The PDK used here is ASAP7 with modified .lib files: the timing, capacitance and power values were changed, while the .lef, .gds and wire RC files are unchanged. All results below are for the modified .lib, and differ from what the original PDK gives.

==> config.mk <==
export PLATFORM = asap7
export DESIGN_NAME = ps2_scancode_decoder
export DESIGN_NICKNAME = d
export VERILOG_FILES = /design/src/rtl/ps2_kbd_pkg.sv /design/src/rtl/ps2_event_fifo.sv /design/src/rtl/ps2_scancode_decoder.sv
export SDC_FILE = /design/constraint.sdc
export NUM_CORES = 1
export LEC_CHECK = 0
export ABC_AREA = 0
export BC_NLDM_LIB_FILES = /design/modified/asap7sc7p5t_AO_RVT_FF_nldm_211120.lib /design/modified/asap7sc7p5t_INVBUF_RVT_FF_nldm_220122.lib /design/modified/asap7sc7p5t_OA_RVT_FF_nldm_211120.lib /design/modified/asap7sc7p5t_SIMPLE_RVT_FF_nldm_211120.lib /design/modified/asap7sc7p5t_SEQ_RVT_FF_nldm_220123.lib
export BUFFER_PORTS_ARGS = -buffer_cell BUFx2_ASAP7_75t_R
export CAP_MARGIN = 20
export CORE_MARGIN = 1.5
export CORE_UTILIZATION = 56
export CORNER = BC
export CTS_CLUSTER_DIAMETER = 8
export CTS_CLUSTER_SIZE = 16
export DETAILED_ROUTE_END_ITERATION = 12
export PLACE_DENSITY = 0.79
export SLEW_MARGIN = 20
export SYNTH_ARGS = -nofsm -noshare
export SYNTH_HDL_FRONTEND = slang
export SYNTH_SLANG_ARGS = --single-unit
==> constraint.sdc <==
# times in ps, capacitances in fF
create_clock -name clock -period 211 [get_ports clock]
set_input_delay 31.65 -clock clock [delete_from_list [all_inputs] [get_ports clock]]
set_output_delay 31.65 -clock clock [all_outputs]
set_load 0.5 [all_outputs]
==> src/rtl/ps2_kbd_pkg.sv <==
// Shared types, PS/2 set-2 constants and the scan-code to ASCII mapping.
package ps2_kbd_pkg;

  typedef enum logic [2:0] {
    ST_IDLE,
    ST_EXT,
    ST_BRK,
    ST_EXT_BRK,
    ST_SKIP
  } ps2_state_t;

  localparam logic [7:0] SC_E0 = 8'hE0;
  localparam logic [7:0] SC_F0 = 8'hF0;
  localparam logic [7:0] SC_E1 = 8'hE1;
  localparam logic [7:0] SC_AA = 8'hAA;
  localparam logic [7:0] SC_FA = 8'hFA;
  localparam logic [7:0] SC_EE = 8'hEE;
  localparam logic [7:0] SC_FC = 8'hFC;
  localparam logic [7:0] SC_FE = 8'hFE;

  localparam logic [7:0] SC_LSHIFT = 8'h12;
  localparam logic [7:0] SC_RSHIFT = 8'h59;
  localparam logic [7:0] SC_CAPS   = 8'h58;

  // Keyboard status / ack bytes that never form a key event.
  function automatic logic is_status_byte(input logic [7:0] code);
    return (code == SC_AA) || (code == SC_FA) || (code == SC_EE) ||
           (code == SC_FC) || (code == SC_FE) || (code == 8'h00) ||
           (code == 8'hFF);
  endfunction

  function automatic logic [7:0] scan_to_ascii(input logic [7:0] code,
                                               input logic       upper);
    logic [7:0] a;
    logic       letter;
    a = '0;
    case (code)
      8'h1C: a = 8'h61; 8'h32: a = 8'h62; 8'h21: a = 8'h63; 8'h23: a = 8'h64;
      8'h24: a = 8'h65; 8'h2B: a = 8'h66; 8'h34: a = 8'h67; 8'h33: a = 8'h68;
      8'h43: a = 8'h69; 8'h3B: a = 8'h6A; 8'h42: a = 8'h6B; 8'h4B: a = 8'h6C;
      8'h3A: a = 8'h6D; 8'h31: a = 8'h6E; 8'h44: a = 8'h6F; 8'h4D: a = 8'h70;
      8'h15: a = 8'h71; 8'h2D: a = 8'h72; 8'h1B: a = 8'h73; 8'h2C: a = 8'h74;
      8'h3C: a = 8'h75; 8'h2A: a = 8'h76; 8'h1D: a = 8'h77; 8'h22: a = 8'h78;
      8'h35: a = 8'h79; 8'h1A: a = 8'h7A;
      8'h45: a = 8'h30; 8'h16: a = 8'h31; 8'h1E: a = 8'h32; 8'h26: a = 8'h33;
      8'h25: a = 8'h34; 8'h2E: a = 8'h35; 8'h36: a = 8'h36; 8'h3D: a = 8'h37;
      8'h3E: a = 8'h38; 8'h46: a = 8'h39;
      8'h29: a = 8'h20;
      8'h5A: a = 8'h0D;
      8'h66: a = 8'h08;
      default: a = '0;
    endcase
    letter = (a >= 8'h61) && (a <= 8'h7A);
    if (upper && letter) a = a - 8'h20;
    return a;
  endfunction

endpackage

==> src/rtl/ps2_event_fifo.sv <==
// Synchronous show-ahead FIFO; pointers carry an extra wrap bit for full/empty.
module ps2_event_fifo #(
  parameter int unsigned WIDTH = 18,
  parameter int unsigned DEPTH = 4
) (
  input  logic             clock,
  input  logic             resetn,
  input  logic             push,
  input  logic [WIDTH-1:0] wr_data,
  input  logic             pop,
  output logic [WIDTH-1:0] rd_data,
  output logic             full,
  output logic             empty
);

  localparam int unsigned AW = (DEPTH > 1) ? $clog2(DEPTH) : 1;

  logic [WIDTH-1:0] mem [DEPTH];
  logic [AW:0]      wr_ptr;
  logic [AW:0]      rd_ptr;
  logic             do_push;
  logic             do_pop;

  assign empty   = (wr_ptr == rd_ptr);
  assign full    = (wr_ptr[AW] != rd_ptr[AW]) && (wr_ptr[AW-1:0] == rd_ptr[AW-1:0]);
  assign do_pop  = pop && !empty;
  // A full FIFO still accepts a write when the head leaves in the same cycle.
  assign do_push = push && (!full || do_pop);
  assign rd_data = mem[rd_ptr[AW-1:0]];

  // Pointer advance on accepted push/pop.
  always_ff @(posedge clock or negedge resetn) begin
    if (!resetn) begin
      wr_ptr <= '0;
      rd_ptr <= '0;
    end else begin
      if (do_push) wr_ptr <= wr_ptr + 1'b1;
      if (do_pop)  rd_ptr <= rd_ptr + 1'b1;
    end
  end

  // Storage write.
  always_ff @(posedge clock) begin
    if (do_push) mem[wr_ptr[AW-1:0]] <= wr_data;
  end

endmodule

==> src/rtl/ps2_scancode_decoder.sv <==
// PS/2 set-2 prefix parser with modifier tracking, ASCII mapping and event FIFO.
module ps2_scancode_decoder
  import ps2_kbd_pkg::*;
#(
  parameter int unsigned FIFO_DEPTH = 4,
  parameter int unsigned PAUSE_SKIP = 7
) (
  input  logic       clock,
  input  logic       resetn,
  input  logic [7:0] scan_code,
  input  logic       scan_valid,
  output logic [7:0] key_code,
  output logic       key_ext,
  output logic       key_release,
  output logic [7:0] key_ascii,
  output logic       key_valid,
  input  logic       key_ready,
  output logic       shift_held,
  output logic       caps_lock,
  output logic       overflow
);

  localparam int unsigned CW = $clog2(PAUSE_SKIP + 1);

  ps2_state_t  state;
  ps2_state_t  state_nxt;
  logic [CW-1:0] skip_cnt;

  logic        ev_push;
  logic        ev_ext;
  logic        ev_rel;
  logic [7:0]  ev_ascii;

  logic        lshift;
  logic        rshift;
  logic        caps_held;

  logic        fifo_full;
  logic        fifo_empty;
  logic        pop;
  logic [17:0] head;

  assign shift_held = lshift | rshift;
  assign key_valid  = !fifo_empty;
  assign pop        = key_valid && key_ready;

  // State register.
  always_ff @(posedge clock or negedge resetn) begin
    if (!resetn) state <= ST_IDLE;
    else         state <= state_nxt;
  end

  // Next-state decode; only a received byte moves the FSM.
  always_comb begin
    state_nxt = state;
    if (scan_valid) begin
      case (state)
        ST_IDLE: begin
          if      (scan_code == SC_E0) state_nxt = ST_EXT;
          else if (scan_code == SC_F0) state_nxt = ST_BRK;
          else if (scan_code == SC_E1) state_nxt = ST_SKIP;
        end
        ST_EXT: begin
          if      (scan_code == SC_F0) state_nxt = ST_EXT_BRK;
          else if (scan_code != SC_E0) state_nxt = ST_IDLE;
        end
        ST_BRK: begin
          if (scan_code != SC_F0) state_nxt = ST_IDLE;
        end
        ST_EXT_BRK: state_nxt = ST_IDLE;
        ST_SKIP: begin
          if (skip_cnt <= CW'(1)) state_nxt = ST_IDLE;
        end
        default: state_nxt = ST_IDLE;
      endcase
    end
  end

  // Event generation from the byte that completes a key sequence.
  always_comb begin
    ev_push  = 1'b0;
    ev_ext   = 1'b0;
    ev_rel   = 1'b0;
    ev_ascii = '0;
    if (scan_valid) begin
      case (state)
        ST_IDLE: begin
          if (scan_code != SC_E0 && scan_code != SC_F0 && scan_code != SC_E1 &&
              !is_status_byte(scan_code)) begin
            ev_push  = 1'b1;
            ev_ascii = scan_to_ascii(scan_code, shift_held ^ caps_lock);
          end
        end
        ST_EXT: begin
          if (scan_code != SC_F0 && scan_code != SC_E0 &&
              scan_code != SC_LSHIFT && scan_code != SC_RSHIFT) begin
            ev_push = 1'b1;
            ev_ext  = 1'b1;
          end
        end
        ST_BRK: begin
          if (scan_code != SC_F0) begin
            ev_push = 1'b1;
            ev_rel  = 1'b1;
          end
        end
        ST_EXT_BRK: begin
          if (scan_code != SC_LSHIFT && scan_code != SC_RSHIFT) begin
            ev_push = 1'b1;
            ev_ext  = 1'b1;
            ev_rel  = 1'b1;
          end
        end
        default: ;
      endcase
    end
  end

  // Pause-sequence byte counter.
  always_ff @(posedge clock or negedge resetn) begin
    if (!resetn) begin
      skip_cnt <= '0;
    end else if (scan_valid) begin
      if (state == ST_IDLE && scan_code == SC_E1) skip_cnt <= CW'(PAUSE_SKIP);
      else if (state == ST_SKIP && skip_cnt != '0) skip_cnt <= skip_cnt - 1'b1;
    end
  end

  // Shift/caps tracking; caps_held suppresses re-toggling on typematic repeat.
  always_ff @(posedge clock or negedge resetn) begin
    if (!resetn) begin
      lshift    <= 1'b0;
      rshift    <= 1'b0;
      caps_held <= 1'b0;
      caps_lock <= 1'b0;
    end else if (ev_push && !ev_ext) begin
      if (scan_code == SC_LSHIFT) lshift <= !ev_rel;
      if (scan_code == SC_RSHIFT) rshift <= !ev_rel;
      if (scan_code == SC_CAPS) begin
        caps_held <= !ev_rel;
        if (!ev_rel && !caps_held) caps_lock <= !caps_lock;
      end
    end
  end

  // Sticky overflow on a push that the FIFO cannot take.
  always_ff @(posedge clock or negedge resetn) begin
    if (!resetn)                          overflow <= 1'b0;
    else if (ev_push && fifo_full && !pop) overflow <= 1'b1;
  end

  ps2_event_fifo #(
    .WIDTH (18),
    .DEPTH (FIFO_DEPTH)
  ) u_fifo (
    .clock   (clock),
    .resetn  (resetn),
    .push    (ev_push),
    .wr_data ({ev_ext, ev_rel, scan_code, ev_ascii}),
    .pop     (pop),
    .rd_data (head),
    .full    (fifo_full),
    .empty   (fifo_empty)
  );

  // Head fields are forced to zero while the FIFO is empty.
  always_comb begin
    key_ext     = 1'b0;
    key_release = 1'b0;
    key_code    = '0;
    key_ascii   = '0;
    if (key_valid) begin
      key_ext     = head[17];
      key_release = head[16];
      key_code    = head[15:8];
      key_ascii   = head[7:0];
    end
  end

endmodule

==> asap7_excerpts/config.mk <==
# Some lines of asap7/config.mk
# The design's config.mk overrides what is set with ?=.
export DONT_USE_CELLS          = *x1p*_ASAP7* *xp*_ASAP7*
export DONT_USE_CELLS          += SDF* ICG*
export IO_PLACER_H             ?= M4
export IO_PLACER_V             ?= M5
export PLACE_DENSITY ?= 0.60
export MIN_ROUTING_LAYER       ?= M2
export MIN_CLK_ROUTING_LAYER   ?= M4
export MAX_ROUTING_LAYER       ?= M7
==> asap7_excerpts/tech.lef <==
# Some lines of asap7/lef/asap7_tech_1x_201209.lef
LAYER M1
  TYPE ROUTING ;
  DIRECTION VERTICAL ;
  PITCH 0.036 ;
  WIDTH 0.018 ;
END M1
LAYER M2
  TYPE ROUTING ;
  DIRECTION HORIZONTAL ;
  WIDTH 0.018 ;
  PITCH 0.045 0.036 ;
END M2
LAYER M3
  TYPE ROUTING ;
  DIRECTION VERTICAL ;
  PITCH 0.036 ;
  WIDTH 0.018 ;
END M3
LAYER M4
  TYPE ROUTING ;
  DIRECTION HORIZONTAL ;
  PITCH 0.048 ;
  WIDTH 0.024 ;
END M4
LAYER M5
  TYPE ROUTING ;
  DIRECTION VERTICAL ;
  PITCH 0.048 ;
  WIDTH 0.024 ;
END M5
LAYER M6
  TYPE ROUTING ;
  DIRECTION HORIZONTAL ;
  PITCH 0.064 ;
  WIDTH 0.032 ;
END M6
LAYER M7
  TYPE ROUTING ;
  DIRECTION VERTICAL ;
  PITCH 0.064 ;
  WIDTH 0.032 ;
  TYPE ROUTING ;
  DIRECTION VERTICAL ;
END M7
# Some lines of asap7/lef/asap7sc7p5t_28_R_1x_220121a.lef
SITE asap7sc7p5t
  CLASS CORE ;
  SIZE 0.054 BY 0.270 ;
END asap7sc7p5t
==> asap7_excerpts/setRC.tcl <==
# Some lines of asap7/setRC.tcl
# kohm/um and fF/um, for estimates until the routed wires are extracted.
set_layer_rc -layer M2 -resistance 4.62311E-02 -capacitance 1.84542E-01
set_layer_rc -layer M3 -resistance 3.63251E-02 -capacitance 1.53955E-01
set_layer_rc -layer M4 -resistance 2.03083E-02 -capacitance 1.89434E-01
set_layer_rc -layer M5 -resistance 1.93005E-02 -capacitance 1.71593E-01
set_layer_rc -layer M6 -resistance 1.18619E-02 -capacitance 1.76146E-01
set_layer_rc -layer M7 -resistance 1.25311E-02 -capacitance 1.47030E-01
set_wire_rc -signal -resistance 3.23151E-02 -capacitance 1.73323E-01
set_wire_rc -clock -resistance 5.13971E-02 -capacitance 1.44549E-01
==> asap7_excerpts/modified/cells.lib <==
/* modified .lib: these are not the original PDK's values */
/* An excerpt, not the whole library; the values are the modified ones that the flow read. It holds,
   for a selection of cell families, the type with the most instances after synthesis of the first
   run. It also covers part of the worst setup path after layout of the first run. Delay tables are
   given for some arcs of that path, cut to the rows and columns near its slews and loads. Of an
   arc's conditions, only those that set its delay on the path are kept. Further tables are
   examples, with their first few index points only. All files have the units and conditions of the
   first. Other cells, attributes and tables are omitted. */
/* /design/modified/asap7sc7p5t_AO_RVT_FF_nldm_211120.lib (modified) */
library (asap7sc7p5t_AO_RVT_FF_nldm_211120) {
  delay_model : table_lookup;
  capacitive_load_unit (1,ff);
  leakage_power_unit : "1pW";
  time_unit : "1ps";
  voltage_unit : "1V";
  nom_voltage : 0.77;
  lu_table_template (delay_template_7x7_x1) {
    variable_1 : input_net_transition;
    variable_2 : total_output_net_capacitance;
  }
  power_lut_template (power_template_7x7_x1) {
    variable_1 : input_transition_time;
    variable_2 : total_output_net_capacitance;
  }
  cell (AO21x1_ASAP7_75t_R) {
    area : 0.08748;
    leakage_power () {
      value : 56.5904;
    }
    pin (Y) {
      direction : output;
      function : "(A1 * A2) + (B)";
      max_capacitance : 46.08;
      timing () {
        related_pin : "A1";
        timing_sense : positive_unate;
        timing_type : combinational;
        cell_rise (delay_template_7x7_x1) {
          index_1 ("5, 10");
          index_2 ("0.72, 1.44");
          values ( \
            "9.10607, 10.7859", \
            "9.75446, 11.4371" \
          );
        }
      }
      internal_power () {
        related_pin : "B";
        when : "(!A1 * !A2)";
        rise_power (power_template_7x7_x1) {
          index_1 ("5, 10, 20");
          index_2 ("0.72, 1.44, 2.88");
          values ( \
            "0.143247, 0.149986, 0.155831", \
            "0.136369, 0.141915, 0.147964", \
            "0.132342, 0.137369, 0.143757" \
          );
        }
      }
    }
    pin (A1) {
      direction : input;
      capacitance : 0.731609;
    }
    pin (A2) {
      direction : input;
      capacitance : 0.748324;
    }
    pin (B) {
      direction : input;
      capacitance : 0.748666;
    }
  }
}
/* /design/modified/asap7sc7p5t_INVBUF_RVT_FF_nldm_220122.lib (modified) */
library (asap7sc7p5t_INVBUF_RVT_FF_nldm_211120) {
  lu_table_template (delay_template_7x7_x1) {
    variable_1 : input_net_transition;
    variable_2 : total_output_net_capacitance;
  }
  cell (BUFx16f_ASAP7_75t_R) {
    area : 0.32076;
    pin (Y) {
      direction : output;
      function : "A";
      max_capacitance : 737.28;
      timing () {
        related_pin : "A";
        timing_sense : positive_unate;
        timing_type : combinational;
        cell_rise (delay_template_7x7_x1) {
          index_1 ("10, 20");
          index_2 ("11.52, 23.04");
          values ( \
            "15.0805, 17.6128", \
            "17.7017, 20.2287" \
          );
        }
      }
    }
    pin (A) {
      direction : input;
      capacitance : 2.44165;
    }
  }
  cell (BUFx2_ASAP7_75t_R) {
    area : 0.0729;
    leakage_power () {
      value : 48.708;
    }
    pin (Y) {
      direction : output;
      function : "A";
      max_capacitance : 92.16;
    }
    pin (A) {
      direction : input;
      capacitance : 0.542419;
    }
  }
  cell (BUFx3_ASAP7_75t_R) {
    area : 0.08748;
    pin (Y) {
      direction : output;
      function : "A";
      max_capacitance : 92.16;
      timing () {
        related_pin : "A";
        timing_sense : positive_unate;
        timing_type : combinational;
        cell_fall (delay_template_7x7_x1) {
          index_1 ("5, 10, 20");
          index_2 ("1.44, 2.88");
          values ( \
            "11.2013, 12.6828", \
            "12.6861, 14.1687", \
            "15.5236, 17.0028" \
          );
        }
      }
    }
    pin (A) {
      direction : input;
      capacitance : 0.651902;
    }
  }
  cell (BUFx6f_ASAP7_75t_R) {
    area : 0.1458;
    pin (Y) {
      direction : output;
      function : "A";
      max_capacitance : 184.32;
      timing () {
        related_pin : "A";
        timing_sense : positive_unate;
        timing_type : combinational;
        cell_rise (delay_template_7x7_x1) {
          index_1 ("10, 20, 40");
          index_2 ("5.76, 11.52");
          values ( \
            "13.2897, 15.9687", \
            "15.6401, 18.3307", \
            "18.8795, 21.6376" \
          );
        }
      }
    }
    pin (A) {
      direction : input;
      capacitance : 1.25317;
    }
  }
  cell (INVx1_ASAP7_75t_R) {
    area : 0.04374;
    leakage_power () {
      value : 29.3546;
    }
    pin (Y) {
      direction : output;
      function : "!A";
      max_capacitance : 46.08;
      timing () {
        related_pin : "A";
        timing_sense : negative_unate;
        timing_type : combinational;
        cell_rise (delay_template_7x7_x1) {
          index_1 ("5, 10, 20");
          index_2 ("0.72, 1.44, 2.88");
          values ( \
            "3.03736, 4.19227, 6.45377", \
            "3.90171, 5.17572, 7.42704", \
            "5.12494, 6.81721, 9.48384" \
          );
        }
      }
    }
    pin (A) {
      direction : input;
      capacitance : 0.60167;
    }
  }
}
/* /design/modified/asap7sc7p5t_OA_RVT_FF_nldm_211120.lib (modified) */
library (asap7sc7p5t_OA_RVT_FF_nldm_211120) {
  lu_table_template (delay_template_7x7_x1) {
    variable_1 : input_net_transition;
    variable_2 : total_output_net_capacitance;
  }
  power_lut_template (power_template_7x7_x1) {
    variable_1 : input_transition_time;
    variable_2 : total_output_net_capacitance;
  }
  cell (OA211x2_ASAP7_75t_R) {
    area : 0.11664;
    leakage_power () {
      value : 47.2441;
    }
    pin (Y) {
      direction : output;
      function : "(A1 * B * C) + (A2 * B * C)";
      max_capacitance : 92.16;
      timing () {
        related_pin : "B";
        timing_sense : positive_unate;
        timing_type : combinational;
        when : "(A1 * A2 * C)";
        cell_fall (delay_template_7x7_x1) {
          index_1 ("5, 10");
          index_2 ("1.44, 2.88, 5.76");
          values ( \
            "24.8038, 27.5963, 32.0322", \
            "26.3399, 29.1292, 33.5753" \
          );
        }
      }
      internal_power () {
        related_pin : "C";
        when : "(!A1 * A2 * B)";
        rise_power (power_template_7x7_x1) {
          index_1 ("5, 10, 20");
          index_2 ("1.44, 2.88");
          values ( \
            "0.229777, 0.235784", \
            "0.227647, 0.23345", \
            "0.225002, 0.229905" \
          );
        }
      }
    }
    pin (A1) {
      direction : input;
      capacitance : 0.546578;
    }
    pin (A2) {
      direction : input;
      capacitance : 0.576123;
    }
    pin (B) {
      direction : input;
      capacitance : 0.441387;
    }
    pin (C) {
      direction : input;
      capacitance : 0.451734;
    }
  }
  cell (OA21x2_ASAP7_75t_R) {
    area : 0.10206;
    pin (Y) {
      direction : output;
      function : "(A1 * B) + (A2 * B)";
      max_capacitance : 92.16;
      timing () {
        related_pin : "A1";
        timing_sense : positive_unate;
        timing_type : combinational;
        cell_fall (delay_template_7x7_x1) {
          index_1 ("5, 10");
          index_2 ("1.44, 2.88, 5.76");
          values ( \
            "16.4791, 18.8902, 22.8847", \
            "17.5139, 19.92, 23.9169" \
          );
        }
      }
    }
    pin (A1) {
      direction : input;
      capacitance : 0.624541;
    }
    pin (A2) {
      direction : input;
      capacitance : 0.654975;
    }
    pin (B) {
      direction : input;
      capacitance : 0.642684;
    }
  }
}
/* /design/modified/asap7sc7p5t_SIMPLE_RVT_FF_nldm_211120.lib (modified) */
library (asap7sc7p5t_SIMPLE_RVT_FF_nldm_250407) {
  lu_table_template (delay_template_7x7) {
    variable_1 : input_net_transition;
    variable_2 : total_output_net_capacitance;
  }
  cell (AND3x1_ASAP7_75t_R) {
    area : 0.08748;
    cell_leakage_power : 49.6514;
    leakage_power () {
      value : 49.6514;
    }
    pin (Y) {
      direction : output;
      function : "(A * B * C)";
      max_capacitance : 46.08;
      timing () {
        related_pin : "A";
        timing_sense : positive_unate;
        timing_type : combinational;
        cell_rise (delay_template_7x7) {
          index_1 ("5, 10");
          index_2 ("0.72, 1.44");
          values ( \
            "12.0258, 13.9803", \
            "12.9845, 14.9281" \
          );
        }
      }
    }
    pin (A) {
      direction : input;
      capacitance : 0.581457;
    }
    pin (B) {
      direction : input;
      capacitance : 0.545078;
    }
    pin (C) {
      direction : input;
      capacitance : 0.574421;
    }
  }
  cell (NAND2x1_ASAP7_75t_R) {
    area : 0.08748;
    cell_leakage_power : 29.9393;
    leakage_power () {
      value : 29.9393;
    }
    pin (Y) {
      direction : output;
      function : "(!A) + (!B)";
      max_capacitance : 46.08;
      timing () {
        related_pin : "A";
        timing_sense : negative_unate;
        timing_type : combinational;
        cell_fall (delay_template_7x7) {
          index_1 ("5, 10");
          index_2 ("0.72, 1.44, 2.88");
          values ( \
            "3.79841, 4.80338, 6.76961", \
            "4.3729, 5.48863, 7.48122" \
          );
        }
      }
    }
    pin (A) {
      direction : input;
      capacitance : 1.03582;
    }
    pin (B) {
      direction : input;
      capacitance : 1.03733;
    }
  }
  cell (NOR2x1_ASAP7_75t_R) {
    area : 0.08748;
    cell_leakage_power : 21.5603;
    leakage_power () {
      value : 21.5603;
    }
    pin (Y) {
      direction : output;
      function : "(!A * !B)";
      max_capacitance : 46.08;
      timing () {
        related_pin : "A";
        timing_sense : negative_unate;
        timing_type : combinational;
        cell_rise (delay_template_7x7) {
          index_1 ("5, 10");
          index_2 ("0.72, 1.44");
          values ( \
            "3.98137, 5.08985", \
            "4.69651, 5.84037" \
          );
        }
      }
    }
    pin (A) {
      direction : input;
      capacitance : 1.18749;
    }
    pin (B) {
      direction : input;
      capacitance : 1.20357;
    }
  }
  cell (OR3x1_ASAP7_75t_R) {
    area : 0.08748;
    cell_leakage_power : 35.6753;
    leakage_power () {
      value : 35.6753;
    }
    pin (Y) {
      direction : output;
      function : "(A) + (B) + (C)";
      max_capacitance : 46.08;
      timing () {
        related_pin : "A";
        timing_sense : positive_unate;
        timing_type : combinational;
        cell_rise (delay_template_7x7) {
          index_1 ("5, 10, 20");
          index_2 ("0.72, 1.44, 2.88");
          values ( \
            "7.78871, 9.41156, 12.4533", \
            "8.88592, 10.5108, 13.5584", \
            "10.3846, 12.0329, 15.1222" \
          );
        }
      }
    }
    pin (A) {
      direction : input;
      capacitance : 0.549104;
    }
    pin (B) {
      direction : input;
      capacitance : 0.515077;
    }
    pin (C) {
      direction : input;
      capacitance : 0.542865;
    }
  }
  cell (TIEHIx1_ASAP7_75t_R) {
    area : 0.04374;
    cell_leakage_power : 0.484314;
    leakage_power () {
      value : 0.484314;
    }
    pin (H) {
      direction : output;
      function : "1";
    }
  }
  cell (XNOR2x2_ASAP7_75t_R) {
    area : 0.16038;
    cell_leakage_power : 64.8333;
    leakage_power () {
      value : 64.8333;
    }
    pin (Y) {
      direction : output;
      function : "(A * B) + (!A * !B)";
      max_capacitance : 92.16;
      timing () {
        related_pin : "A";
        timing_sense : non_unate;
        timing_type : combinational;
        cell_rise (delay_template_7x7) {
          index_1 ("5, 10, 20");
          index_2 ("1.44, 2.88, 5.76");
          values ( \
            "19.2838, 21.3925, 25.1784", \
            "20.3584, 22.4721, 26.2541", \
            "22.239, 24.35, 28.1418" \
          );
        }
      }
    }
    pin (A) {
      direction : input;
      capacitance : 0.963194;
    }
    pin (B) {
      direction : input;
      capacitance : 0.902763;
    }
  }
}
/* /design/modified/asap7sc7p5t_SEQ_RVT_FF_nldm_220123.lib (modified) */
library (asap7sc7p5t_SEQ_RVT_FF_nldm_220123) {
  lu_table_template (delay_template_7x7) {
    variable_1 : input_net_transition;
    variable_2 : total_output_net_capacitance;
  }
  power_lut_template (passive_power_template_7x1) {
    variable_1 : input_transition_time;
  }
  cell (DFFASRHQNx1_ASAP7_75t_R) {
    area : 0.37908;
    pin (QN) {
      direction : output;
      function : "IQN";
      max_capacitance : 46.08;
      timing () {
        related_pin : "CLK";
        timing_sense : non_unate;
        timing_type : rising_edge;
        cell_rise (delay_template_7x7) {
          index_1 ("10, 20");
          index_2 ("0.72, 1.44");
          values ( \
            "33.4593, 36.5409", \
            "35.8151, 38.897" \
          );
        }
      }
    }
    pin (CLK) {
      direction : input;
      capacitance : 0.523278;
    }
    pin (D) {
      direction : input;
      capacitance : 0.648366;
    }
    pin (RESETN) {
      direction : input;
      capacitance : 0.835025;
    }
    pin (SETN) {
      direction : input;
      capacitance : 1.21104;
    }
    ff (IQN,IQNN) {
      clear : "!SETN";
      clocked_on : "CLK";
      next_state : "!D";
      preset : "!RESETN";
    }
  }
  cell (DFFHQNx1_ASAP7_75t_R) {
    area : 0.2916;
    leakage_power () {
      value : 69.3211;
    }
    pin (QN) {
      direction : output;
      function : "IQN";
      max_capacitance : 46.08;
    }
    pin (CLK) {
      direction : input;
      capacitance : 0.54289;
      internal_power () {
        when : "(!D * !QN)";
        fall_power (passive_power_template_7x1) {
          index_1 ("5, 10, 20");
          values ( \
            "0.620447, 0.615439, 0.610982" \
          );
        }
      }
    }
    pin (D) {
      direction : input;
      capacitance : 0.646204;
    }
    ff (IQN,IQNN) {
      clocked_on : "CLK";
      next_state : "!D";
    }
  }
}
# results with the modified .lib
* Word-level counts from Yosys, hierarchy flattened
Memories as Yosys holds them, arrays and structs flattened.
Index checks and enable logic that the tools add are counted.
** Storage, ports and cells
- Register bits after elaboration :: 17
- Memory bits (writable) :: 72
- ROM bits :: 896
- Bits of input ports :: 12
- Output and inout port bits :: 22
- Word-level logic and storage cells :: 125
- Memories :: 2
** Operators by class
- Add/subtract/negate cells :: 4
- Order comparisons :: 3
- Equality and inequality tests :: 28
- Mux-type cells :: 34
- Bitwise gates (word level) :: 2
- Reductions and logical operators :: 43
** Memory list
- (name not given) :: words 128, bits a word 7, read ports 1, clocked after Yosys merged registers in 0, wr ports 0, RTL line ps2_kbd_pkg.sv:37 : case (code)
- u_fifo.mem :: words 4, bits a word 18, read ports 1, clocked after Yosys merged registers in 0, wr ports 1, RTL line ps2_event_fifo.sv:18 : logic [WIDTH-1:0] mem [DEPTH];
** Operators by type and width (count)
- 8-bit two-way mux :: 10
- 8-bit equality test, second input constant :: 9
- 3-bit two-way mux :: 9
- 8-bit != test, second input constant :: 3
- 1-bit logical AND :: 18
- 8-bit by 7-bit equality test with 1-bit output, second input constant :: 2
- 3-bit case mux with 4 select lines :: 1
- 1-bit two-way mux :: 11
- 8-bit by 5-bit equality test with 1-bit output, second input constant :: 1
- 8-bit by 7-bit greater-or-equal comparator with 1-bit output, second input constant :: 1
- 8-bit by 7-bit less-or-equal comparator with 1-bit output, second input constant :: 1
- 1-bit logical NOT :: 8
- 8-bit logical NOT :: 1
- 8-bit by 5-bit != test with 1-bit output, second input constant :: 1
- 8-bit by 7-bit != test with 1-bit output, second input constant :: 1
- 2-bit AND reduction :: 4
- 8-bit by 6-bit subtractor with 8-bit output, second input constant :: 1
- 1-bit logical OR :: 7
- 3-bit by 1-bit adder with 3-bit output, second input constant :: 2
- 3-bit by 2-bit equality test with 1-bit output, second input constant :: 2
- 5-bit AND reduction :: 1
- 2-bit != test, second input constant :: 2
- 4-bit != test, second input constant :: 1
- 1-bit case mux with 2 select lines :: 2
- 15 further kinds :: 15

* Longest topological paths before layout
Gate-level depths: netlist of the first run.
- Depth in word-level cells :: 19
- Gate-level depth with buffers :: 9
- Depth with buffers taken out :: 6

* Cells and area by module
A second synthesis of the first run with hierarchy kept.
** Unflattened totals
- Cell total of the unflattened synthesis :: 709
- Area total of the unflattened synthesis :: 84.316 µm²
** Modules (own cells, without submodules)
- ps2_event_fifo :: times used 1, cells an instance 455, area each 56.177 µm², seq. area each 23.270 µm²
- ps2_scancode_decoder :: times used 1, cells an instance 254, area each 28.139 µm², seq. area each 4.170 µm²

* Least setup slack after synthesis of the first run
OpenSTA, ideal clock, no wires.
- Path kind :: register to register
- Start point :: reg u_fifo.wr_ptr[1]
- End point :: mem u_fifo.mem[2][14]
- Library setup time :: 13.0 ps
- Arrival time :: 191.0 ps
- Data required time :: 198.0 ps
- Setup slack :: 7.0 ps
- Cell stages (with the launch flop) :: 10
- Buffers on the path :: 3
- Period minus slack after synthesis :: 204.0 ps
- Path through :: DFFASRHQNx1 -> BUFx2 -> XOR2x2 -> OR4x1 -> BUFx2 -> NAND3x1 -> OR3x1 -> BUFx2 -> OA211x2 -> AO21x1
** On the way
- Word-level cells in the longest chain between the ends :: 8
- Elaborated cells between the ends (all ways) :: 11
- Those cells by class :: 2 x eq/ne; 2 x mux; 7 x reduce/logical
** Ends and longest elaborated chain
- start: declaration :: RTL line ps2_event_fifo.sv:19 : logic [AW:0] wr_ptr;
- start signal: assignment :: RTL line ps2_event_fifo.sv:37 : if (do_push) wr_ptr <= wr_ptr + 1'b1;
- 3-bit equality test :: RTL line ps2_event_fifo.sv:24 : assign empty = (wr_ptr == rd_ptr);
- 1-bit logical NOT :: RTL line ps2_event_fifo.sv:26, ps2_scancode_decoder.sv:44
- 1-bit logical AND :: RTL line ps2_scancode_decoder.sv:45 : assign pop = key_valid && key_ready;
- 1-bit logical AND :: RTL line ps2_event_fifo.sv:26 : assign do_pop = pop && !empty;
- 1-bit logical OR :: RTL line ps2_event_fifo.sv:28 : assign do_push = push && (!full || do_pop);
- 1-bit logical AND :: RTL line ps2_event_fifo.sv:28
- 1-bit two-way mux :: RTL line ps2_event_fifo.sv:44 : if (do_push) mem[wr_ptr[AW-1:0]] <= wr_data;
- 1-bit two-way mux (implied by the code) :: RTL line ps2_event_fifo.sv:44
- end: declaration :: RTL line ps2_event_fifo.sv:18
Several ways; a longest one is shown, not always the timed one.

* Final worst setup path of the first run
- Start point :: reg u_fifo.rd_ptr[1]
- End point :: out key_ascii[2]
** On the way
- Word-level cells in the longest chain between the ends :: 2
- Elaborated cells between the ends (all ways) :: 3
- Those cells by class :: 1 x eq/ne; 1 x mux; 1 x memory
** Ends and longest elaborated chain
- start: declaration :: RTL line ps2_event_fifo.sv:20 : logic [AW:0] rd_ptr;
- start signal: assignment :: RTL line ps2_event_fifo.sv:38 : if (do_pop) rd_ptr <= rd_ptr + 1'b1;
- memory read 4 x 18 bit or 3-bit equality test (tied branches)
- 8-bit two-way mux * :: RTL line ps2_scancode_decoder.sv:172 : if (key_valid) begin
- end: declaration :: RTL line ps2_scancode_decoder.sv:15 : output logic [7:0] key_ascii,
Every way passes the cells marked *; elsewhere a longest branch is shown, timed or not.

* The excerpt's cells in the synthesized netlist of the first run
** Instances and area
- OA211x2 :: count 101, area 11.781 µm²
- DFFHQNx1 :: count 68, area 19.829 µm²
- INVx1 :: count 67, area 2.931 µm²
- AO21x1 :: count 62, area 5.424 µm²
- BUFx2 :: count 53, area 3.864 µm²
- NAND2x1 :: count 52, area 4.549 µm²
- OA21x2 :: count 33, area 3.368 µm²
- AND3x1 :: count 20, area 1.750 µm²
- DFFASRHQNx1 :: count 17, area 6.444 µm²
- NOR2x1 :: count 17, area 1.487 µm²
- OR3x1 :: count 16, area 1.400 µm²
- BUFx3 :: count 10, area 0.875 µm²
- XNOR2x2 :: count 8, area 1.283 µm²
- BUFx6f :: count 2, area 0.292 µm²
- TIEHIx1 :: count 1, area 0.044 µm²
- types not in the excerpt (23) :: count 144, area 17.204 µm²
- total :: count 671, area 82.523 µm²

* Cell delays on the worst setup path of the routed design of the first run
Extracted parasitics: loads include the wires, and delays are computed at the effective capacitance, not at the whole load.
** Launch
- Path kind :: register to output
- Launch clock arrival :: 44.6 ps
** Arc by arc
- DFFASRHQNx1 :: pins CLK -> QN, edges rise -> rise, input wire delay 0.0 ps, input transition 18.3 ps, fanout 1, load 1.38 fF, cell delay 38.2 ps
- BUFx6f :: pins A -> Y, edges rise -> rise, input wire delay 0.1 ps, input transition 15.6 ps, fanout 5, load 9.19 fF, cell delay 15.7 ps
- BUFx6f :: pins A -> Y, edges rise -> rise, input wire delay 1.1 ps, input transition 12.9 ps, fanout 2, load 6.25 fF, cell delay 13.3 ps
- BUFx16f :: pins A -> Y, edges rise -> rise, input wire delay 2.1 ps, input transition 11.5 ps, fanout 5, load 6.08 fF, cell delay 14.1 ps
- NAND2x1 :: pins A -> Y, edges rise -> fall, input wire delay 0.8 ps, input transition 7.1 ps, fanout 1, load 0.56 fF, cell delay 3.8 ps
- OA211x2 :: pins B -> Y, edges fall -> fall, input wire delay 0.0 ps, input transition 5.5 ps, fanout 1, load 0.78 fF, cell delay 23.7 ps
- OA21x2 :: pins A1 -> Y, edges fall -> fall, input wire delay 0.1 ps, input transition 9.2 ps, fanout 1, load 1.62 fF, cell delay 17.6 ps
- BUFx3 :: pins A -> Y, edges fall -> fall, input wire delay 0.3 ps, input transition 8.4 ps, fanout 1, load 0.73 fF, cell delay 11.5 ps
** End of the path
- Arrival time :: 187.0 ps
- Data required time :: 179.3 ps
- Setup slack :: -7.6 ps

# results with the modified .lib
==> results of run 1 <==
-- timing repair --
item                                    CTS  global route
setup buffers                             4             0
cloned                                    9             1
resized for setup                        32             4
endpoints found under the hold margin    18             3
hold buffers                              2             1
pin swaps                                 1             3
endpoints found under the setup margin   17            17
-- layer usage --
layer  up-vias  part of all wire, %  global-route usage (%)
M4          48                   13                    2.50
M2        3667                   34                    23.5
M7           -                    0                       0
M3         550                   51                    22.1
M6           0                0.050                       0
M5           2                  1.7                    2.23
M1        2506                    -                       -
-- report_power, final --
group	switching (W)	internal [W]	total, W
Sequential	0.000159	0.000851	0.00101
Clock	0.000211	0.000188	0.000399
Combinational	0.000980	0.00141	0.00239
Total	0.00135	0.00245	0.00380
-- per-stage QoR --
stage / total power [W] / utilization (%) / area, µm² / setup slack, ps / cells
global placement: 0.00298 / 61.1 / 87.8 / 9.29 / 788
global route: 0.00390 / 64.7 / 93.0 / -14.0 / 821
finish: 0.00380 / 64.7 / 93.0 / -7.64 / 821
detailed placement: 0.00300 / 61.1 / 87.8 / 6.82 / 788
floorplan: 0.00261 / - / 83.2 / 7.02 / 687
CTS: 0.00375 / 64.5 / 92.7 / -5.58 / 819
-- kinds of logic after synthesis --
logic type                Yosys count  synth area share, %
AOI/OAI and AO/OA                 270                 36.4
xor gates and xnor gates           15                 2.95
buffers and inverters             133                 9.79
DFF                                85                 31.8
other                               2                0.106
and+or+nand+nor                   166                 18.9
-- worst max-delay path by stage --
stage                     cells after the start  slack, ps                 to             start
final                                         7         -8       key_ascii[2]  u_fifo.rd_ptr[1]
after global routing                          7        -14       key_ascii[2]  u_fifo.rd_ptr[1]
after CTS                                     6         -6        key_code[0]  u_fifo.rd_ptr[1]
after detailed placement                      8          7   u_fifo.wr_ptr[0]      scan_code[3]
after global placement                        8          9   u_fifo.wr_ptr[0]      scan_code[3]
after floorplan                               9          7  u_fifo.mem[2][14]  u_fifo.wr_ptr[1]
-- cells in the final DEF, fill, tap and decap left out, types with 17 or more instances in the layout --
cell	n
BUFx3	53
BUFx2	25
AO21x1	62
NAND2x1	52
INVx1	66
OA21x2	33
DFFHQNx1	68
NOR2x1	17
AOI21x1	31
OA211x2	101
AND3x1	20
DFFASRHQNx1	17
TIEHIx1	17
-- worst max-delay path: cells and delay by family, from the launching register on --
kind,cells,cell delay [ps]
buffers and inverters,4,55
AO/OA/AOI/OAI,2,41
flip-flops,1,38
AND/OR/NAND/NOR,1,4
-- final cells by class --
cell class              count  area [µm²]  share of cell area [%]
tie cells                  18       0.787                   0.846
clock inverters             2       0.160                   0.172
flip-flops and latches     85        26.3                    28.2
multi-input cells         451        48.1                    51.7
clock buffers              14        1.33                    1.43
repair buffers             96        10.9                    11.7
well taps                  88        2.57                    2.76
inverters                  67        2.95                    3.17
-- registers in the layout, indices dropped and copies added (netlist names) --
signal,cells
skip_cnt,3
u_fifo.mem,68
u_fifo.rd_ptr,3
lshift,1
caps_held,1
u_fifo.wr_ptr,3
rshift,1
overflow,1
state,3
caps_lock,1
==> metrics.txt, run 1 <==
# TYPE chip_impl_metric gauge
chip_impl_metric{name="netlist_area",unit="µm²"} 82.5
chip_impl_metric{name="syn_avg_cell_area",unit="µm²"} 0.123
chip_impl_metric{name="cts_sinks",unit=""} 85
chip_impl_metric{name="diodes",unit=""} 0
chip_impl_info{name="end_kind",value="primary output"} 1
chip_impl_metric{name="p_leak",unit="nW"} 32.3
chip_impl_metric{name="cts_inserted_buffers",unit=""} 9
chip_impl_info{name="failing_checks",value="setup timing"} 1
chip_impl_metric{name="postLayoutSetupSlackWorst",unit="ps"} -7.64
chip_impl_metric{name="drtIter0Drc",unit=""} 290
chip_impl_metric{name="floorplan.die_area",unit="µm²"} 229
chip_impl_info{name="worstSetupPathType",value="flip-flop to primary output"} 1
chip_impl_metric{name="drive_gt1_share",unit="%"} 40.8
chip_impl_metric{name="initial_core_util",unit="%"} 57.4
chip_impl_metric{name="firstDrtPassIters",unit=""} 4
chip_impl_info{name="synth_ff_type",value="DFFHQNx1"} 1
chip_impl_metric{name="flops_latches_synth",unit=""} 85
chip_impl_metric{name="worst_hold_slack",unit="ps"} 3.25
chip_impl_metric{name="wl_m2",unit="µm"} 675
chip_impl_metric{name="die_h",unit="µm"} 15.1
chip_impl_metric{name="cts_max_level",unit=""} 3
chip_impl_metric{name="routed-wl-m4",unit="µm"} 258
chip_impl_info{name="crit-reg2reg-capture",value="u_fifo.mem[2][3]"} 1
chip_impl_metric{name="chipWidth",unit="µm"} 15.1
chip_impl_metric{name="timing.max_slew.rel_slack",unit="%"} 81.7
chip_impl_metric{name="clock_tree.buffer_depth",unit=""} 2
chip_impl_metric{name="syn-instance-count",unit=""} 671
chip_impl_metric{name="asyncSetResetFlopFracSynth",unit="%"} 20.0
chip_impl_metric{name="fmax",unit="MHz"} 4570
chip_impl_metric{name="setup.reg_to_reg.worst_slack",unit="ps"} 6
chip_impl_metric{name="design.final.nets",unit=""} 740
chip_impl_metric{name="grt_first_pass_wirelength",unit="mm"} 3.07
chip_impl_info{name="synth.area.top_cells",value="DFFHQNx1 (24%), OA211x2 (14%), DFFASRHQNx1 (7.8%)"} 1
chip_impl_metric{name="total_wirelength",unit="mm"} 1.99
chip_impl_metric{name="row_count",unit=""} 44
chip_impl_metric{name="number_of_remaining_drc_errors",unit=""} 0
chip_impl_metric{name="period_share",unit="%"} 104
chip_impl_metric{name="buffer_ports.inserted",unit=""} 32
chip_impl_info{name="crit_chain",value="BUFx6f -> BUFx6f -> BUFx16f -> NAND2x1 -> OA211x2 -> OA21x2 -> BUFx3"} 1
chip_impl_metric{name="detail_routed_net_length_per_standard_cell",unit="µm"} 2.42
chip_impl_metric{name="synth_largest_type_area_fraction",unit="%"} 24.0
chip_impl_info{name="yosys.area.top_type",value="DFFHQNx1"} 1
chip_impl_metric{name="finalClockSkew",unit="ps"} 3.11
chip_impl_metric{name="yosys_warn_count",unit=""} 1
chip_impl_info{name="clock_tree_from_tritoncts",value="done"} 1
chip_impl_metric{name="hpwlAfterDp",unit="mm"} 1.36
chip_impl_info{name="synthMostInstantiatedCell",value="OA211x2"} 1
chip_impl_metric{name="postRouteAntennaNets",unit=""} 0
chip_impl_metric{name="cpPeakStageDelay",unit="ps"} 38
chip_impl_metric{name="via_count",unit=""} 6773
chip_impl_metric{name="seq_area_frac_synth",unit="%"} 31.8
chip_impl_metric{name="route.detailed.vias_per_inst",unit=""} 8.25
chip_impl_metric{name="pin_count_of_the_biggest_net_entering_global_routing",unit=""} 35
chip_impl_metric{name="worst_pin_slew",unit="ps"} 58.4
chip_impl_metric{name="design.core.area",unit="µm²"} 144
chip_impl_metric{name="first_global_vias",unit=""} 5963
chip_impl_metric{name="finalWeightedCongestion",unit=""} 0.582
chip_impl_metric{name="routed-wl-m3",unit="mm"} 1.02
chip_impl_metric{name="final-setup-viol-count",unit=""} 17
chip_impl_info{name="min_path_type",value="primary input to async pin"} 1
chip_impl_metric{name="power_density_over_the_cells",unit="nW/µm²"} 40800
chip_impl_metric{name="overflow",unit=""} 0
chip_impl_info{name="synth.top_cells.by_count",value="OA211x2 (101), DFFHQNx1 (68), INVx1 (67)"} 1
chip_impl_metric{name="layout.filler_cells",unit=""} 721
chip_impl_metric{name="report.final.slew_viol_count",unit=""} 0
chip_impl_metric{name="count_of_different_cell_masters_after_synthesis",unit=""} 38
chip_impl_metric{name="period_minus_slack",unit="ps"} 219
chip_impl_metric{name="setup_total_negative_slack",unit="ps"} -108
chip_impl_info{name="start_kind",value="flip-flop"} 1
chip_impl_info{name="reg2reg_from",value="u_fifo.rd_ptr[1]"} 1
chip_impl_metric{name="timing_hold_violations_final",unit=""} 0
chip_impl_metric{name="reg2regPathDepth",unit=""} 7
chip_impl_metric{name="vdd_ir_drop_max",unit="V"} 0.0106
chip_impl_metric{name="ports_placed_on_the_boundary",unit=""} 34
chip_impl_metric{name="grt_usage",unit="%"} 10.5
chip_impl_info{name="crit_slowest_cell",value="DFFASRHQNx1"} 1
chip_impl_info{name="rsz0062_at_grt",value="yes"} 1
chip_impl_info{name="clock_tree.root_cell",value="BUFx4"} 1
chip_impl_metric{name="worst_skew_pair.late_latency",unit="ps"} 45
chip_impl_metric{name="timing.max_cap.violations",unit=""} 0
chip_impl_info{name="outcome",value="complete, but fails checks"} 1
chip_impl_metric{name="worstPathArrival",unit="ps"} 187
chip_impl_metric{name="synthToLayoutAreaGrowth",unit="%"} 12.7
chip_impl_metric{name="timing.critical_path.fanout_max",unit=""} 5
chip_impl_metric{name="critPathRequiredTime",unit="ps"} 179
chip_impl_metric{name="clkSlewWorstSetupHoldPaths",unit="ps"} 18
chip_impl_info{name="worst_path_most_repeated_cell",value="BUFx6f"} 1
(Power assumes the default switching activity.)
==> run 2: changes to the inputs <==
--- a/config.mk
+++ b/config.mk
@@ -15,7 +15,8 @@
 export CTS_CLUSTER_DIAMETER = 8
 export CTS_CLUSTER_SIZE = 16
 export DETAILED_ROUTE_END_ITERATION = 12
-export PLACE_DENSITY = 0.79
+export PLACE_DENSITY = 0.89
+export SETUP_SLACK_MARGIN = 40.0
 export SLEW_MARGIN = 20
 export SYNTH_ARGS = -nofsm -noshare
 export SYNTH_HDL_FRONTEND = slang
# results with the modified .lib
==> run 2 against run 1 <==
- the flow still finishes with violations (setup timing)
- wire length down 4.2%
- clock power down 5%
- sequential cell count unchanged
- power shrank 2.5%
- die area is the same
- non-clock buffer count grew 8
- final cell count increased by 0.85%
- combinational power decreased by 3%
- largest power group unchanged
==> metrics.txt, run 2 (same netlist as run 1, synthesis figures left out) <==
# TYPE chip_impl_metric gauge
chip_impl_metric{name="floorplan.die_area",unit="µm²"} 229
chip_impl_metric{name="power_density_over_the_cells",unit="nW/µm²"} 39500
chip_impl_metric{name="detail_routed_net_length_per_standard_cell",unit="µm"} 2.30
chip_impl_metric{name="worst_pin_slew",unit="ps"} 57.0
chip_impl_metric{name="initial_core_util",unit="%"} 57.4
chip_impl_metric{name="timing.max_slew.rel_slack",unit="%"} 82.2
chip_impl_metric{name="overflow",unit=""} 0
chip_impl_metric{name="drtIter0Drc",unit=""} 240
chip_impl_metric{name="power_frac_seq",unit="%"} 27.0
chip_impl_metric{name="cts_inserted_buffers",unit=""} 9
chip_impl_metric{name="p_leak",unit="nW"} 33.3
chip_impl_info{name="failing_checks",value="setup timing"} 1
chip_impl_metric{name="via_count",unit=""} 6788
chip_impl_info{name="worstSetupPathType",value="flip-flop to primary output"} 1
chip_impl_metric{name="design.core.area",unit="µm²"} 144
chip_impl_metric{name="chipWidth",unit="µm"} 15.1
chip_impl_metric{name="clkSlewWorstSetupHoldPaths",unit="ps"} 19
chip_impl_metric{name="number_of_remaining_drc_errors",unit=""} 0
chip_impl_metric{name="diodes",unit=""} 0
chip_impl_metric{name="finalWeightedCongestion",unit=""} 0.581
chip_impl_metric{name="setup_total_negative_slack",unit="ps"} -5.08
chip_impl_metric{name="timing.critical_path.fanout_max",unit=""} 6
chip_impl_info{name="rsz0062_at_grt",value="yes"} 1
chip_impl_metric{name="clock_tree.buffer_depth",unit=""} 2
chip_impl_metric{name="route.detailed.vias_per_inst",unit=""} 8.20
chip_impl_metric{name="worst_skew_pair.late_latency",unit="ps"} 45
chip_impl_metric{name="firstDrtPassIters",unit=""} 4
chip_impl_metric{name="switching_share",unit="%"} 36.5
chip_impl_metric{name="row_count",unit=""} 44
chip_impl_info{name="outcome",value="complete, but fails checks"} 1
chip_impl_metric{name="buffer_ports.inserted",unit=""} 32
chip_impl_metric{name="timing_hold_violations_final",unit=""} 0
chip_impl_metric{name="cts_sinks",unit=""} 85
chip_impl_metric{name="postLayoutSetupSlackWorst",unit="ps"} -0.968
chip_impl_metric{name="largest_reg_flops",unit=""} 68
chip_impl_info{name="layout.cells.most_common",value="OA211x2"} 1
chip_impl_metric{name="grt_first_pass_wirelength",unit="mm"} 2.96
chip_impl_info{name="min_path_type",value="primary input to flip-flop"} 1
chip_impl_metric{name="cts_max_level",unit=""} 3
chip_impl_metric{name="pin_count_of_the_biggest_net_entering_global_routing",unit=""} 36
chip_impl_metric{name="postRouteAntennaNets",unit=""} 0
chip_impl_metric{name="design.final.nets",unit=""} 748
chip_impl_metric{name="vdd_ir_drop_max",unit="V"} 0.0112
chip_impl_metric{name="grt_usage",unit="%"} 9.81
chip_impl_metric{name="clkPwrFrac",unit="%"} 10.2
chip_impl_info{name="reg2reg_from",value="u_fifo.wr_ptr[2]"} 1
chip_impl_info{name="start_kind",value="flip-flop"} 1
chip_impl_metric{name="critPathRequiredTime",unit="ps"} 179
chip_impl_info{name="clock_tree.root_cell",value="BUFx4"} 1
chip_impl_metric{name="finalClockSkew",unit="ps"} 3.44
chip_impl_metric{name="fmax",unit="MHz"} 4720
chip_impl_metric{name="post_dp_cell_area",unit="µm²"} 87.2
chip_impl_metric{name="worstPathArrival",unit="ps"} 180
chip_impl_metric{name="period_share",unit="%"} 100
chip_impl_metric{name="timing.max_cap.violations",unit=""} 0
chip_impl_info{name="end_kind",value="primary output"} 1
chip_impl_metric{name="report.final.slew_viol_count",unit=""} 0
chip_impl_metric{name="power.total",unit="W"} 0.00370
chip_impl_info{name="clock_tree_from_tritoncts",value="done"} 1
chip_impl_info{name="min_from",value="scan_valid"} 1
chip_impl_info{name="cp-startpoint",value="u_fifo.rd_ptr[1]"} 1
chip_impl_metric{name="first_global_vias",unit=""} 6091
chip_impl_metric{name="int_power",unit="W"} 0.00235
chip_impl_metric{name="comb_power_share",unit="%"} 62.7
chip_impl_metric{name="net_switching_power",unit="W"} 0.00135
chip_impl_metric{name="synthToLayoutAreaGrowth",unit="%"} 13.7
chip_impl_metric{name="total_wirelength",unit="mm"} 1.90
chip_impl_metric{name="die_h",unit="µm"} 15.1
chip_impl_metric{name="layout.cell_area.non_filler",unit="µm²"} 93.9
chip_impl_metric{name="drive_gt1_share",unit="%"} 43.6
chip_impl_metric{name="hpwlAfterDp",unit="mm"} 1.30
chip_impl_metric{name="final-setup-viol-count",unit=""} 12
chip_impl_metric{name="post-route-util",unit="%"} 65.3
chip_impl_metric{name="period_minus_slack",unit="ps"} 212
chip_impl_metric{name="placement.setup.worst_slack",unit="ps"} 8.09
chip_impl_metric{name="ports_placed_on_the_boundary",unit=""} 34
chip_impl_info{name="layout_common_cells",value="OA211x2 (101), DFFHQNx1 (68), INVx1 (67)"} 1
==> run 2: cell count changes in the layout (fill, tap and decap cells not counted), moves of 3 or more <==
cell and change:
AO21x1 -3, NAND3x2 +3, AND3x1 -4, BUFx12f -6, AND3x4 +4, BUFx6f +14, AO21x2 +3, OR3x1 -5
OR3x2 +5, NAND3x1 -3
==> run 2: final timing paths <==
path / endpoint / slack (ps) / cells past startpoint
max: key_code[2] / -1 / 6
max in group asynchronous: u_fifo.rd_ptr[1] / 193 / 2
max reg2reg: u_fifo.mem[3][1] / 11 / 7
min reg2reg: u_fifo.mem[3][16] / 31 / 1
min: skip_cnt[2] / 3 / 2
min in group asynchronous: state[1] / 3 / 2
==> run 2: area by class of cell <==
class,instances,area (µm²)
inverter,67,2.96
sequential,85,26.3
clock inverter,5,0.408
fill,656,49.8
clock buffer,10,1.01
tie,18,0.787
timing repair buffer,104,10.6
tap,88,2.57
multi-input combinational,451,49.3
==> run 2: stage by stage <==
stage | cells | hold slack [ps]
after CTS | 818 | 1.96
after global placement | 780 | 30.2
after detailed placement | 780 | 30.5
final | 828 | 3.20
after global routing | 828 | 1.00
after floorplan | 687 | 16.9
==> run 2: power by group through the flow <==
stage / combinational [W] / clock [W] / sequential, W
6_report: 0.00232 / 0.000380 / 0.00100
5_1_grt: 0.00240 / 0.000395 / 0.00101
4_1_cts: 0.00220 / 0.000377 / 0.00100
3_5_place_dp: 0.00195 / 0 / 0.00103
3_3_place_gp: 0.00192 / 0 / 0.00102
2_1_floorplan: 0.00165 / 0 / 0.000995
==> run 2: timing repair <==
item,in CTS,in global routing
gates cloned,3,2
pin swaps,6,22
hold endpoints to repair,18,0
endpoints found under the setup margin,93,92
hold buffers,2,0
setup buffers,18,8
gates resized for setup,37,28
==> run 2: layer usage <==
| metal | vias up | routed length (µm) | track usage, % |
|---|---|---|---|
| M3 | 562 | 992 | 20.8 |
| M7 | - | 0 | 0 |
| M4 | 40 | 258 | 2.92 |
| M6 | 0 | 0 | 0 |
| M5 | 0 | 29 | 1.70 |
| M1 | 2518 | - | - |
| M2 | 3668 | 625 | 21.8 |
==> run 2: critical path: stages (launching register included) <==
cell	delay (ps)
DFFASRHQNx1	38
BUFx6f	16
XOR2x2	18
OR3x2	22
BUFx4f	16
OA21x2	13
BUFx2	12
==> run 3: changes to the inputs <==
==> constraint.sdc (replaced) <==
# times in ps, capacitances in fF
create_clock -name clock -period 180 [get_ports clock]
set_input_delay 27 -clock clock [delete_from_list [all_inputs] [get_ports clock]]
set_output_delay 27 -clock clock [all_outputs]
set_load 0.5 [all_outputs]
# results with the modified .lib
==> run 3 against run 2 <==
- final cell count increased by 9.2%
- first-iteration DRC count increased by 36%
- largest power group unchanged
- register-to-register slack got worse by 23 ps
- the flow still finishes with violations (setup timing)
- die area unchanged
- largest cell class unchanged
- clock-buffer cell count unchanged
- clock skew increased by 0.60 ps
- wire length increased by 11%
- utilization increased by 5.7 points
==> metrics.txt, run 3 (same netlist as run 1, synthesis figures left out) <==
# TYPE chip_impl_metric gauge
chip_impl_metric{name="p_leak",unit="nW"} 38.9
chip_impl_metric{name="design.core.area",unit="µm²"} 144
chip_impl_metric{name="grt_first_pass_wirelength",unit="mm"} 3.27
chip_impl_info{name="crit_chain",value="BUFx3 -> XOR2x2 -> OR3x2 -> BUFx6f -> OA21x2 -> BUFx3"} 1
chip_impl_metric{name="cts_sinks",unit=""} 85
chip_impl_info{name="layout.cells.most_common",value="BUFx3"} 1
chip_impl_info{name="rsz0062_at_grt",value="yes"} 1
chip_impl_info{name="clock_tree.root_cell",value="BUFx4"} 1
chip_impl_metric{name="vdd_ir_drop_max",unit="V"} 0.0165
chip_impl_metric{name="route.detailed.vias_per_inst",unit=""} 8.07
chip_impl_info{name="worstSetupPathType",value="flip-flop to primary output"} 1
chip_impl_info{name="layout_common_cells",value="BUFx3 (106), OA211x2 (101), DFFHQNx1 (68)"} 1
chip_impl_metric{name="design.final.nets",unit=""} 824
chip_impl_metric{name="crit_buf_inv",unit=""} 3
chip_impl_info{name="crit_slowest_cell",value="DFFASRHQNx1"} 1
chip_impl_metric{name="post-route-util",unit="%"} 71.1
chip_impl_metric{name="diodes",unit=""} 0
chip_impl_metric{name="worst_skew_pair.late_latency",unit="ps"} 45
chip_impl_info{name="start_kind",value="flip-flop"} 1
chip_impl_metric{name="drive_gt1_share",unit="%"} 49.0
chip_impl_metric{name="postLayoutSetupSlackWorst",unit="ps"} -31.4
chip_impl_metric{name="placement.setup.worst_slack",unit="ps"} -11.9
chip_impl_metric{name="drtIter0Drc",unit=""} 326
chip_impl_metric{name="power_frac_seq",unit="%"} 24.2
chip_impl_info{name="end_kind",value="primary output"} 1
chip_impl_info{name="crit-reg2reg-capture",value="u_fifo.rd_ptr[1]"} 1
chip_impl_metric{name="ports_placed_on_the_boundary",unit=""} 34
chip_impl_metric{name="total_wirelength",unit="mm"} 2.12
chip_impl_metric{name="layout.cell_area.non_filler",unit="µm²"} 102
chip_impl_metric{name="switching_share",unit="%"} 35.0
chip_impl_metric{name="hpwlAfterDp",unit="mm"} 1.35
chip_impl_metric{name="post_dp_cell_area",unit="µm²"} 92.9
chip_impl_metric{name="worst_pin_slew",unit="ps"} 44.2
chip_impl_metric{name="report.final.slew_viol_count",unit=""} 0
chip_impl_metric{name="synthToLayoutAreaGrowth",unit="%"} 23.7
chip_impl_metric{name="cpPeakStageDelay",unit="ps"} 40
chip_impl_metric{name="cts_max_level",unit=""} 3
chip_impl_metric{name="pin_count_of_the_biggest_net_entering_global_routing",unit=""} 27
chip_impl_info{name="clock_tree_from_tritoncts",value="done"} 1
chip_impl_metric{name="period_minus_slack",unit="ps"} 211
chip_impl_metric{name="power_density_over_the_cells",unit="nW/µm²"} 47500
chip_impl_metric{name="die_h",unit="µm"} 15.1
chip_impl_metric{name="postRouteAntennaNets",unit=""} 0
chip_impl_metric{name="timing.max_cap.violations",unit=""} 0
chip_impl_metric{name="clock_tree.buffer_depth",unit=""} 2
chip_impl_metric{name="first_global_vias",unit=""} 6559
chip_impl_metric{name="cts_inserted_buffers",unit=""} 9
chip_impl_metric{name="net_switching_power",unit="W"} 0.00170
chip_impl_metric{name="initial_core_util",unit="%"} 57.4
chip_impl_info{name="cp_top_family",value="buffers and inverters"} 1
chip_impl_info{name="failing_checks",value="setup timing"} 1
chip_impl_metric{name="number_of_remaining_drc_errors",unit=""} 0
chip_impl_metric{name="largest_reg_flops",unit=""} 68
chip_impl_info{name="reg2reg_from",value="u_fifo.wr_ptr[2]"} 1
chip_impl_metric{name="buffer_ports.inserted",unit=""} 32
chip_impl_metric{name="worstPathArrival",unit="ps"} 184
chip_impl_metric{name="firstDrtPassIters",unit=""} 4
chip_impl_metric{name="finalClockSkew",unit="ps"} 4.03
chip_impl_metric{name="int_power",unit="W"} 0.00315
chip_impl_info{name="min_path_type",value="primary input to async pin"} 1
chip_impl_metric{name="period_share",unit="%"} 117
chip_impl_metric{name="final-setup-viol-count",unit=""} 66
chip_impl_metric{name="timing_hold_violations_final",unit=""} 0
chip_impl_metric{name="setup.reg_to_reg.worst_slack",unit="ps"} -11
chip_impl_metric{name="timing.max_slew.rel_slack",unit="%"} 86.2
chip_impl_metric{name="floorplan.die_area",unit="µm²"} 229
chip_impl_metric{name="overflow",unit=""} 0
chip_impl_metric{name="row_count",unit=""} 44
chip_impl_metric{name="detail_routed_net_length_per_standard_cell",unit="µm"} 2.35
chip_impl_metric{name="setup_total_negative_slack",unit="ps"} -840
chip_impl_info{name="outcome",value="complete, but fails checks"} 1
chip_impl_metric{name="comb_power_share",unit="%"} 66.3
chip_impl_info{name="worst_path_most_repeated_cell",value="BUFx3"} 1
chip_impl_metric{name="via_count",unit=""} 7294
chip_impl_metric{name="chipWidth",unit="µm"} 15.1
chip_impl_metric{name="timing.critical_path.fanout_max",unit=""} 6
chip_impl_metric{name="critPathRequiredTime",unit="ps"} 153
chip_impl_metric{name="fmax",unit="MHz"} 4730
chip_impl_metric{name="grt_usage",unit="%"} 11.0
chip_impl_metric{name="finalWeightedCongestion",unit=""} 0.553
chip_impl_metric{name="clkSlewWorstSetupHoldPaths",unit="ps"} 19
chip_impl_metric{name="clkPwrFrac",unit="%"} 9.5
chip_impl_metric{name="reg2regPathDepth",unit=""} 9
==> run 3: what timing repair did <==
action                     4_1_cts  5_1_grt
setup endpoints to repair      101      102
gates resized for setup         72       20
gates cloned                    10        0
hold endpoints to repair        21        0
setup buffers                   20       12
hold buffers                     5        0
pin swaps                       57       16
==> run 3: final cells by class <==
class | count | area [µm²]
multi-input combinational | 455 | 49.9
fill | 569 | 41.6
sequential | 85 | 26.3
timing repair buffer | 176 | 18.2
inverter | 67 | 2.93
tap | 88 | 2.57
clock buffer | 10 | 1.04
tie | 18 | 0.787
clock inverter | 5 | 0.408
==> run 3: worst min-delay path, cell delays in order <==
cell	delay, ps
BUFx2	9
BUFx2	10
BUFx2	22
==> run 3: per-layer routing <==
metal	vias up	part of all wire, %	global-route usage (%)	routed length (µm)
M1	2679	-	-	-
M2	3841	30	22.7	629
M3	708	54	24.9	1150
M4	66	14	2.97	294
M5	0	2.4	2.22	50
M6	0	0	0	0
M7	-	0	0	0
==> run 3: metrics by stage <==
| stage | hold slack (ps) | power, W | instances |
|---|---|---|---|
| 2_1_floorplan | 12.3 | 0.00319 | 687 |
| 3_3_place_gp | 30.2 | 0.00361 | 842 |
| 3_5_place_dp | 30.3 | 0.00366 | 842 |
| 4_1_cts | 3.97 | 0.00462 | 892 |
| 5_1_grt | 2.81 | 0.00497 | 904 |
| 6_report | 3.77 | 0.00485 | 904 |
==> run 3: worst max path at each step <==
stage,startpoint,end,slack (ps),cells past startpoint
final,u_fifo.wr_ptr[2],key_code[0],-31,6
after floorplan,scan_code[2],u_fifo.mem[3][14],-12,8
after global routing,u_fifo.rd_ptr[2],key_code[0],-37,6
after detailed placement,scan_code[3],u_fifo.mem[3][8],-12,8
after CTS,u_fifo.rd_ptr[1],key_code[2],-29,6
after global placement,scan_code[3],u_fifo.mem[2][14],-9,8
==> run 3: power groups by stage <==
stage	sequential [W]	combinational, W	clock (W)
2_1_floorplan	0.00117	0.00202	0
3_3_place_gp	0.00119	0.00242	0
3_5_place_dp	0.00120	0.00246	0
4_1_cts	0.00117	0.00300	0.000452
5_1_grt	0.00118	0.00331	0.000478
6_report	0.00117	0.00322	0.000461
